[config.mk]
export PLATFORM = asap7
export DESIGN_NAME = round_judge
export DESIGN_NICKNAME = d
export VERILOG_FILES = /design/src/rtl/round_judge.sv
export SDC_FILE = /design/constraint.sdc
export NUM_CORES = 1
export LEC_CHECK = 0
export ABC_AREA = 1
export BUFFER_PORTS_ARGS = -buffer_cell BUFx2_ASAP7_75t_R
export CORE_ASPECT_RATIO = 0.7
export CORE_UTILIZATION = 60
export CORNER = TC
export CTS_BUF_LIST = BUFx8_ASAP7_75t_R
export DETAILED_ROUTE_END_ITERATION = 7
export PLACE_DENSITY = 0.85
export SLEW_MARGIN = 20
export SYNTH_ARGS = -nofsm -noshare
export SYNTH_HDL_FRONTEND = slang
export SYNTH_SLANG_ARGS = --single-unit
[constraint.sdc]
# times in ps, capacitances in fF
create_clock -name clk -period 298 [get_ports clk]
set_input_delay 44.7 -clock clk [delete_from_list [all_inputs] [get_ports clk]]
set_output_delay 44.7 -clock clk [all_outputs]
set_load 2 [all_outputs]
[src/rtl/round_judge.sv]
// round_judge: cyclic beats-rule round judge with saturating scores, match end and result handshake
module round_judge #(
   parameter int NUM_CHOICES = 3,
   parameter int SCORE_W = 4,
   parameter int WIN_SCORE = 9,
   localparam int IW = $clog2(NUM_CHOICES)
) (
   input  logic                   clk,
   input  logic                   resetn,
   input  logic [NUM_CHOICES-1:0] choice1,
   input  logic [NUM_CHOICES-1:0] choice2,
   input  logic                   start,
   input  logic                   ack,
   input  logic                   clear_scores,
   output logic                   busy,
   output logic                   result_valid,
   output logic                   p1_win,
   output logic                   p2_win,
   output logic                   tie,
   output logic                   invalid1,
   output logic                   invalid2,
   output logic [IW-1:0]          idx1,
   output logic [IW-1:0]          idx2,
   output logic [SCORE_W-1:0]     score1,
   output logic [SCORE_W-1:0]     score2,
   output logic                   match_over,
   output logic [1:0]             match_winner
);
   typedef enum logic [2:0] {IDLE, JUDGE, SCORE, SHOW, OVER} state_t;
   localparam logic [SCORE_W-1:0] WIN = SCORE_W'(WIN_SCORE);
   localparam logic [IW:0] N = (IW+1)'(NUM_CHOICES);
   localparam logic [IW:0] HALF = (IW+1)'((NUM_CHOICES - 1) / 2);
   state_t state;
   logic [IW:0] dec1, dec2, diff, d;
   // msb flags a non-one-hot choice, which falls back to index 0 (cat)
   function automatic logic [IW:0] decode(input logic [NUM_CHOICES-1:0] c);
      logic [IW-1:0] ix;
      ix = '0;
      for (int i = 0; i < NUM_CHOICES; i++)
         if (c[i]) ix = IW'(i);
      return (c != '0 && (c & (c - NUM_CHOICES'(1))) == '0) ? {1'b0, ix} : {1'b1, {IW{1'b0}}};
   endfunction
   assign dec1 = decode(choice1);
   assign dec2 = decode(choice2);
   assign diff = {1'b0, idx1} + N - {1'b0, idx2};
   assign d = diff >= N ? diff - N : diff;
   assign busy = state == JUDGE || state == SCORE || state == SHOW;
   assign result_valid = state == SHOW;
   assign match_over = state == OVER;
   always_ff @(posedge clk or negedge resetn)
      if (!resetn) begin
         state <= IDLE;
         idx1 <= '0;
         idx2 <= '0;
         invalid1 <= 1'b0;
         invalid2 <= 1'b0;
         p1_win <= 1'b0;
         p2_win <= 1'b0;
         tie <= 1'b0;
         score1 <= '0;
         score2 <= '0;
         match_winner <= 2'b00;
      end else
         case (state)
            IDLE:
               if (clear_scores) begin
                  score1 <= '0;
                  score2 <= '0;
               end else if (start) begin
                  idx1 <= dec1[IW-1:0];
                  idx2 <= dec2[IW-1:0];
                  invalid1 <= dec1[IW];
                  invalid2 <= dec2[IW];
                  state <= JUDGE;
               end
            JUDGE: begin
               tie <= d == '0;
               p1_win <= d != '0 && d <= HALF;
               p2_win <= d > HALF;
               state <= SCORE;
            end
            SCORE: begin
               if (p1_win && score1 != WIN) score1 <= score1 + 1'b1;
               if (p2_win && score2 != WIN) score2 <= score2 + 1'b1;
               state <= SHOW;
            end
            SHOW:
               if (ack) begin
                  match_winner <= {score2 == WIN, score1 == WIN};
                  state <= (score1 == WIN || score2 == WIN) ? OVER : IDLE;
               end
            OVER:
               if (clear_scores) begin
                  score1 <= '0;
                  score2 <= '0;
                  match_winner <= 2'b00;
                  state <= IDLE;
               end
            default: state <= IDLE;
         endcase
endmodule

==> summary.md, run 1 <==
| Metric | Value |
|---|---|
| Initial Util | `0.6437` |
| Post-layout min period | `280.4 ps` |
| Vias in the first global route | `1612` |
| Switch Pwr | `0.2386 mW` |
| Final setup viols | `0` |
| Final Hold Viols | `0` |
| Chip Width | `9.792 um` |
| CP max stage delay | `96 ps` |
| Drt wl/cell | `1.486 um` |
| Clock latency on the worst-skew pair | `45 ps` |
| Largest delay share family, worst path | `flip-flops` |
| Layout cell share with drive strength beyond 1 | `0.3402` |
| Root buffer selected by CTS | `BUFx8` |
| Seq/Total Area, Yosys | `0.3270` |
| CP startpoint kind | `register` |
| Port bufs | `32` |
| Cell accounting for the most synthesized area | `DFFASRHQNx1` |
| Clock Skews | `1.786 ps` |
| Cts hold-fix bufs | `0` |
| TritonCTS buffer count | `3` |
| Maxcap violations | `0` |
| Worst-path clk slew | `16 ps` |
| Worst r2r src | `state[0]` |
| Wire length of the first global-routing pass | `701 um` |
| Leakage | `22.39 nW` |
| Worst Setup SP | `state[0]` |
| Site row count | `19` |
| Status | `finished, final reports clean` |
| H-tree depth reported by CTS | `1` |
| Hold Path Class | `primary input to async pin` |
| DPL Wire Length | `354.4 um` |
| RSZ-0062 raised after global routing | `no` |
| Predominant post-synthesis flop cell | `DFFASRHQNx1` |
| Synthesized area per cell | `0.1342 um^2` |
| Clk sink count | `22` |
| Worst-path cell chain | `NAND2x2, NOR2x2, BUFx2` |
| Worst EP required | `253 ps` |
| FFs w/ async S/R, synth | `1.000` |
| Via count | `1751` |
| Antenna Cells | `0` |
| GPL Wtd Cong | `0.5406` |
| Yosys warning count | `1` |
| Grt total ovfl | `0` |
| Post-cts sizing count | `0` |
| Clock power share | `0.150` |
| Postcts setup bufs | `0` |
| Max Freq | `3.566 GHz` |
| Reg power frac | `0.272` |
| Post-Route WL | `419 um` |
| CTS max path bufs | `2` |
| Iteration-0 DRC Markers | `56` |
| GRT Util Overall | `0.07231` |
| Util after Layout | `0.7545` |
| Crit path DAT | `236 ps` |
| Most common cell in the netlist | `NAND2x1` |
| Die Span Y | `7.454 um` |
| I/O Pins | `33` |
| Fillers | `222` |
| Worst path bufs/invs | `1` |
| Peak supply drop | `6.128 mV` |
| Post-route ant nets | `0` |
| Least-Margin Pin Slew | `102.7 ps` |
| Largest cells by area after synthesis | `DFFASRHQNx1 33%, OAI21x1 12%, NAND2x1 11%` |
| Setup crit end kind | `output port` |
| Largest net degree at the start of global routing | `23` |
| Switch share | `0.4843` |
| Final Net Count | `256` |
| Part of the power in combinational logic | `0.578` |
| Core area | `39.61 um^2` |
| Yosys top cell area share | `0.3270` |
| Area grow syn2layout | `17.21%` |
| Worst slew margin | `0.6789` |
| Drc violations | `0` |
| Worst-path fanout max | `7` |
| Pre-Repair DR Iteration Count | `2` |
| CTS tree | `done` |
| Slowest-stage cell, CP | `DFFASRHQNx1` |
| Vias per std cell | `6.209` |
| TNS Setup | `0 ps` |
| Synth top cells by count | `33 x NAND2x1, 26 x OAI21x1, 22 x DFFASRHQNx1` |
| Die area | `72.99 um^2` |
| Yosys reg bits | `22` |
| P per Cell Area | `16480 nW/um^2` |
| CP Class | `register to output port` |
| Synth unique cells | `27` |
| Tcrit/Tclk final | `0.9409` |
| Slew Viols, Final | `0` |
| Mapped cell area | `25.50 um^2` |
| Syn Inst Count | `190` |
| Int Power | `0.2540 mW` |
==> kinds of logic after synthesis <==
logic type      count (synthesis)  share of synthesized area
compound gates                 42                     0.1904
simple gates                   86                     0.3568
other cells                     1                   0.001715
buf+inv                        34                    0.09262
xor+xnor                        5                    0.03145
flops                          22                     0.3270
==> worst paths after layout <==
| check | to | slack [ps] | cells after the start |
|---|---|---|---|
| setup / recovery | match_over | 18 | 3 |
| hold reg to reg | match_winner[1] | 68 | 3 |
| setup reg to reg | score1[0] | 50 | 5 |
| hold / removal | score1[3] | 10 | 1 |
| max in group asynchronous | score1[0] | 262 | 1 |
| min in group clk | idx2[1] | 30 | 3 |
==> sequential cells by signal, summed over array words and instances (netlist names) <==
register and flops:
idx1 2, idx2 2, invalid1 1, invalid2 1, match_winner 2, p1_win 1, p2_win 1, score1 4
score2 4, state 3, tie 1
==> stage by stage <==
step	setup WS (ps)	area, um^2	total power [mW]	std cells	hold WS (ps)
4_1_cts	17.68	29.89	0.4944	282	12.36
5_1_grt	13.00	29.89	0.5095	282	14.23
6_report	17.61	29.89	0.4927	282	10.30
3_5_place_dp	48.44	29.19	0.4217	278	62.62
2_1_floorplan	84.04	26.42	0.3801	211	23.54
3_3_place_gp	53.05	29.19	0.4184	278	63.21
==> power by group through the flow <==
| stage | Sequential [mW] | Clock [mW] | Combinational [mW] |
|---|---|---|---|
| detailed placement | 0.136 | 0 | 0.286 |
| global placement | 0.135 | 0 | 0.283 |
| floorplan | 0.122 | 0 | 0.258 |
| CTS | 0.134 | 0.0739 | 0.286 |
| global route | 0.136 | 0.0760 | 0.298 |
| finish | 0.134 | 0.0739 | 0.285 |
==> area by class of cell <==
cell class / count / area [um^2] / area share
inverters: 29 / 1.516 / 0.05073
flip-flops and latches: 22 / 8.340 / 0.2790
tie cells: 22 / 0.9623 / 0.03220
repair buffers: 34 / 2.508 / 0.08390
multi-input cells: 133 / 14.76 / 0.4937
clock buffers: 4 / 0.6998 / 0.02341
well taps: 38 / 1.108 / 0.03707
==> cell usage in the layout, fill, tap and decap left out, types with 5 or more instances in the layout <==
cell type     n
NAND2x1      33
DFFASRHQNx1  22
OA21x2        5
BUFx2        32
AOI21x1       7
INVx2        15
OAI21x1      26
TIEHIx1      22
NAND2x2      11
NAND3x1       8
OR3x1         5
INVx1        13
NOR2x1       18
==> layer usage <==
layer | vias to the layer above | wire, um | global-route usage | part of all wire
M5 | 0 | 15 | 0.01910 | 0.036
M3 | 123 | 185 | 0.1299 | 0.44
M2 | 924 | 167 | 0.1814 | 0.40
M6 | 0 | 0 | 0 | 0
M4 | 22 | 50 | 0.02466 | 0.12
M1 | 682 | - | - | -
M7 | - | 0 | 0 | 0
Power figures use the tool's default switching activity.
==> inputs of run 2 (changes only) <==
--- a/config.mk
+++ b/config.mk
@@ -6,7 +6,7 @@
 export NUM_CORES = 1
 export LEC_CHECK = 0
 export ABC_AREA = 1
-export BUFFER_PORTS_ARGS = -buffer_cell BUFx2_ASAP7_75t_R
+export BUFFER_PORTS_ARGS = -buffer_cell BUFx4_ASAP7_75t_R
 export CORE_ASPECT_RATIO = 0.7
 export CORE_UTILIZATION = 60
 export CORNER = TC
==> summary.md, run 2 (synthesized netlist as in run 1, its figures left out) <==
| Metric | Value |
|---|---|
| Routed length on M4 | `41 um (-18%)` |
| Clock latency on the worst-skew pair | `45 ps (about the same)` |
| Flop-to-flop setup slack | `43 ps (-7 ps)` |
| Worst slew margin | `0.7044 (+0.02551)` |
| Post-route cell area | `30.82 um^2 (+3.1%)` |
| Switch Pwr | `0.2419 mW (+1.4%)` |
| Max Freq | `3.525 GHz (-1.2%)` |
| Setup ws final | `14.27 ps (-3.339 ps)` |
| CP startpoint kind | `register` |
| Wire length of the first global-routing pass | `751 um (+7.1%)` |
| Critical R2R Capture | `score1[0]` |
| Die Span Y | `7.454 um (unchanged)` |
| Pre-Repair DR Iteration Count | `2 (unchanged)` |
| Reg power frac | `0.260 (-0.012)` |
| Chip Width | `9.792 um (unchanged)` |
| TNS Setup | `0 ps (unchanged)` |
| Non-filler cells, final | `283 (+0.35%)` |
| M2 WL | `176 um (+5.4%)` |
| Post-layout min period | `283.7 ps (+3.339 ps)` |
| Worst-path clk slew | `16 ps (about the same)` |
| Least-Margin Pin Slew | `94.58 ps (-8.161 ps)` |
| Site row count | `19 (unchanged)` |
| DPL Wire Length | `373.4 um (+5.4%)` |
| H-tree depth reported by CTS | `1 (unchanged)` |
| Worst EP required | `253 ps (about the same)` |
| Area grow syn2layout | `20.87%` |
| Iteration-0 DRC Markers | `43 (-23%)` |
| Biggest regs | `score1: 4 flops, score2: 4 flops, state: 3 flops` |
| Part of the power in combinational logic | `0.618 (+0.040)` |
| Placed Cells incl. Taps | `277 (-0.36%)` |
| Worst r2r src | `state[0]` |
| P per Cell Area | `16480 nW/um^2 (about the same)` |
| GPL Wtd Cong | `0.5401 (about the same)` |
| RSZ-0062 raised after global routing | `no` |
| Most common cell after layout, fill and taps aside | `NAND2x1` |
| WL M3 | `224 um (+21%)` |
| Final Hold Viols | `0 (unchanged)` |
| Root buffer selected by CTS | `BUFx8` |
| Commonest non-fill, non-tap cells in the layout | `33 x NAND2x1, 32 x BUFx4, 26 x OAI21x1` |
| Crit path DAT | `239 ps (+3 ps)` |
| Final Net Count | `258 (+0.78%)` |
| Leakage | `24.55 nW (+9.6%)` |
| Slew Viols, Final | `0 (unchanged)` |
| Drt wl/cell | `1.622 um (+9.2%)` |
| CP Class | `register to output port` |
| Setup crit end kind | `output port` |
| Core area | `39.61 um^2 (unchanged)` |
| I/O Pins | `33 (unchanged)` |
| Tcrit/Tclk final | `0.9521 (+0.01120)` |
| Peak supply drop | `6.830 mV (+11%)` |
| Int Power | `0.2660 mW (+4.7%)` |
| Worst-path fanout max | `6 (-1)` |
| Initial Util | `0.6437 (unchanged)` |
| CTS max path bufs | `2 (unchanged)` |
| Cells on worst reg2reg path | `6 (+1)` |
| Placed Area | `30.03 um^2 (+2.9%)` |
| Largest net degree at the start of global routing | `23 (unchanged)` |
| Final setup viols | `0 (unchanged)` |
| Post-route ant nets | `0 (unchanged)` |
| TritonCTS buffer count | `3 (unchanged)` |
| Antenna Cells | `0 (unchanged)` |
| Vias per std cell | `6.205 (about the same)` |
| Post-Route WL | `459 um (+9.5%)` |
| Port bufs | `32 (unchanged)` |
| Final Power | `0.5079 mW (+3.1%)` |
| CTS tree | `done` |
| Die area | `72.99 um^2 (unchanged)` |
| Clk sink count | `22 (unchanged)` |
| GRT Util Overall | `0.07825 (+0.005944)` |
| Clock power share | `0.122 (-0.028)` |
| Cts hold-fix bufs | `0 (unchanged)` |
| Maxcap violations | `0 (unchanged)` |
| Drc violations | `0 (unchanged)` |
| Via count | `1756 (+0.29%)` |
| Vias in the first global route | `1680 (+4.2%)` |
| Clock Skews | `2.151 ps (+0.3647 ps)` |
| Layout cell share with drive strength beyond 1 | `0.3429 (+0.002693)` |
| Post-place setup slack | `45.98 ps (-2.457 ps)` |
| Switch share | `0.4763 (-0.008067)` |
| Status | `finished, final reports clean` |
| Grt total ovfl | `0 (unchanged)` |
| Hold Path Class | `primary input to async pin` |
## run 2: cell types whose count changed in the layout (fill, tap and decap cells not counted), sizes merged
cell / previous run / this run
BUF: 38 / 39
## run 2: routing by layer
layer	GRT usage	vias up	part of all wire
M7	0	-	0
M6	0	0	0
M5	0.01910	0	0.035
M4	0.03178	22	0.089
M3	0.1577	94	0.49
M2	0.1730	955	0.38
M1	-	685	-
## run 2: critical path, stage by stage (launching register included)
cell	delay [ps]
DFFASRHQNx1	91
NAND2x2	39
NOR2x2	25
BUFx4	38
## run 2: worst max path at each step
stage	from	to	slack, ps
after floorplan	score1[1]	score1[0]	84
after global placement	state[0]	score1[0]	51
after detailed placement	state[0]	score1[0]	46
after CTS	state[0]	match_over	6
after global routing	state[1]	match_over	6
final	state[1]	match_over	14
## run 2: metrics by stage
stage	hold slack (ps)	utilization
after detailed placement	56.97	0.7582
final	4.231	0.7781
after global routing	5.612	0.7781
after floorplan	23.54	-
after global placement	56.35	0.7582
after CTS	6.867	0.7714
## run 2: repair_timing
action / 4_1_cts / 5_1_grt
resized for setup: 0 / 0
setup endpoints to repair: 0 / 1
setup buffers: 0 / 3
## run 2: layout make-up
| type | count | area, um^2 |
|---|---|---|
| well taps | 38 | 1.108 |
| flip-flops and latches | 22 | 8.340 |
| repair buffers | 36 | 3.616 |
| inverters | 29 | 1.516 |
| multi-input cells | 133 | 14.76 |
| tie cells | 22 | 0.9623 |
| clock buffers | 3 | 0.5249 |
| fillers | 206 | 8.792 |
## run 2: power by group through the flow
stage / registers, mW / clock network, mW / logic [mW]
final: 0.132 / 0.0620 / 0.314
after global placement: 0.136 / 0 / 0.297
after CTS: 0.135 / 0.0620 / 0.302
after detailed placement: 0.137 / 0 / 0.301
after global routing: 0.134 / 0.0640 / 0.328
after floorplan: 0.122 / 0 / 0.258
==> inputs of run 3 (changes only) <==
--- a/config.mk
+++ b/config.mk
@@ -13,6 +13,7 @@
 export CTS_BUF_LIST = BUFx8_ASAP7_75t_R
 export DETAILED_ROUTE_END_ITERATION = 7
 export PLACE_DENSITY = 0.85
+export RECOVER_POWER = 50
 export SLEW_MARGIN = 20
 export SYNTH_ARGS = -nofsm -noshare
 export SYNTH_HDL_FRONTEND = slang
==> summary.md, run 3 (synthesized netlist as in run 1, its figures left out) <==
| Metric | Value |
|---|---|
| Switch share | `0.4762 (about the same)` |
| Hold Path Class | `primary input to async pin` |
| GPL Wtd Cong | `0.5401 (unchanged)` |
| Final Hold Viols | `0 (unchanged)` |
| Util after Layout | `0.7759 (-0.002208)` |
| Vias in the first global route | `1680 (unchanged)` |
| Clock Skews | `2.127 ps (-0.02374 ps)` |
| Biggest regs | `score1: 4 flops, score2: 4 flops, state: 3 flops` |
| Site row count | `19 (unchanged)` |
| I/O Pins | `33 (unchanged)` |
| Initial Util | `0.6437 (unchanged)` |
| TritonCTS buffer count | `3 (unchanged)` |
| Cells on worst reg2reg path | `6 (unchanged)` |
| Clk sink count | `22 (unchanged)` |
| Maxcap violations | `0 (unchanged)` |
| Antenna Cells | `0 (unchanged)` |
| Least-Margin Pin Slew | `101.9 ps (+7.303 ps)` |
| Area grow syn2layout | `20.53%` |
| H-tree depth reported by CTS | `1 (unchanged)` |
| Vias per std cell | `6.180 (-0.40%)` |
| Grt total ovfl | `0 (unchanged)` |
| Tcrit/Tclk final | `0.9501 (-0.001960)` |
| Setup crit end kind | `output port` |
| Leakage | `24.35 nW (-0.81%)` |
| Flop-to-flop setup slack | `42 ps (about the same)` |
| Most common cell after layout, fill and taps aside | `NAND2x1` |
| Int Power | `0.2647 mW (-0.48%)` |
| Reg area | `8.340 um^2 (unchanged)` |
| Critical R2R Capture | `score1[0]` |
| CTS max path bufs | `2 (unchanged)` |
| Reg power frac | `0.259 (about the same)` |
| Iteration-0 DRC Markers | `56 (+30%)` |
| Worst-path fanout max | `6 (unchanged)` |
| Fillers | `211 (+2.4%)` |
| Peak supply drop | `6.792 mV (-0.55%)` |
| Commonest non-fill, non-tap cells in the layout | `33 x NAND2x1, 31 x BUFx4, 26 x OAI21x1` |
| Via count | `1749 (-0.40%)` |
| Max Freq | `3.532 GHz (+0.21%)` |
| Final Net Count | `258 (unchanged)` |
| Worst r2r src | `state[0]` |
| Clock power share | `0.122 (about the same)` |
| P per Cell Area | `16440 nW/um^2 (-0.21%)` |
| Status | `finished, final reports clean` |
| DPL Wire Length | `373.4 um (unchanged)` |
| Worst EP required | `253 ps (about the same)` |
| Post-route ant nets | `0 (unchanged)` |
| Chip Width | `9.792 um (unchanged)` |
| GRT Util Overall | `0.07825 (unchanged)` |
| Clock latency on the worst-skew pair | `45 ps (about the same)` |
| CP Class | `register to output port` |
| Post-layout min period | `283.1 ps (-0.5841 ps)` |
| Drc violations | `0 (unchanged)` |
| Footprint of the multi-input gates | `14.76 um^2 (unchanged)` |
| TNS Setup | `0 ps (unchanged)` |
| Slew Viols, Final | `0 (unchanged)` |
| Part of the power in combinational logic | `0.619 (about the same)` |
| Worst-path clk slew | `16 ps (about the same)` |
| Post-Route WL | `459 um (unchanged)` |
| Layout cell share with drive strength beyond 1 | `0.3306 (-0.01224)` |
| Final Power | `0.5053 mW (-0.50%)` |
| RSZ-0062 raised after global routing | `no` |
| Pre-Repair DR Iteration Count | `2 (unchanged)` |
| Switch Pwr | `0.2406 mW (-0.51%)` |
| Crit path DAT | `238 ps (about the same)` |
| Drt wl/cell | `1.622 um (unchanged)` |
| Die area | `72.99 um^2 (unchanged)` |
| Worst slew margin | `0.6816 (-0.02282)` |
| Largest net degree at the start of global routing | `23 (unchanged)` |
| Core area | `39.61 um^2 (unchanged)` |
| Port bufs | `32 (unchanged)` |
| CTS tree | `done` |
| Die Span Y | `7.454 um (unchanged)` |
| Root buffer selected by CTS | `BUFx8` |
| Wire length of the first global-routing pass | `751 um (unchanged)` |
| Cts hold-fix bufs | `0 (unchanged)` |
| Final setup viols | `0 (unchanged)` |
| CP startpoint kind | `register` |
==> run 3: changes by cell type in the layout (fill, tap and decap cells not counted) <==
| cell | before | now |
|---|---|---|
| INVx1 | 13 | 16 |
| INVx2 | 15 | 12 |
| BUFx2 | 0 | 2 |
| BUFx3 | 4 | 3 |
| BUFx4 | 32 | 31 |
==> run 3: power groups by stage <==
stage / sequential (mW) / clock, mW / combinational, mW
after floorplan: 0.122 / 0 / 0.258
after global placement: 0.136 / 0 / 0.297
after detailed placement: 0.137 / 0 / 0.301
after CTS: 0.135 / 0.0620 / 0.302
after global routing: 0.133 / 0.0640 / 0.327
final: 0.131 / 0.0619 / 0.313
==> run 3: critical path: stages (launching register included) <==
cell	delay, ps
DFFASRHQNx1	90
NAND2x2	39
NOR2x2	25
BUFx4	38
==> run 3: final cells by class <==
cell class,count,share of cell area
Clock buffer,3,0.01708
Sequential cell,22,0.2713
Tap cell,38,0.03605
Inverter,29,0.04791
Tie cell,22,0.03131
Multi-Input combinational cell,133,0.4801
Timing Repair Buffer,36,0.1162
==> run 3: how the worst max path moves through the flow <==
stage                    from         end  slack [ps]
global route         state[1]  match_over           6
detailed placement   state[0]   score1[0]          46
floorplan           score1[1]   score1[0]          84
finish               state[1]  match_over          15
CTS                  state[0]  match_over           6
global placement     state[0]   score1[0]          51
==> run 3: routing by layer <==
metal,track usage,wire [um],vias up
M2,0.1730,176,953
M3,0.1577,224,89
M1,-,-,685
M6,0,0,0
M5,0.01910,16,0
M7,0,0,-
M4,0.03178,41,22
==> run 3: through the flow <==
| step | cells | setup WS [ps] | cell area [um^2] | hold slack (ps) |
|---|---|---|---|---|
| detailed placement | 277 | 45.98 | 30.03 | 56.97 |
| global placement | 277 | 50.53 | 30.03 | 56.35 |
| finish | 283 | 14.86 | 30.73 | 10.58 |
| floorplan | 211 | 84.04 | 26.42 | 23.54 |
| CTS | 280 | 5.708 | 30.56 | 6.867 |
| global route | 283 | 6.491 | 30.73 | 13.22 |
==> run 3: what timing repair did <==
action	in CTS	in global routing
gates resized for setup	0	0
setup endpoints to repair	0	1
setup buffers	0	3
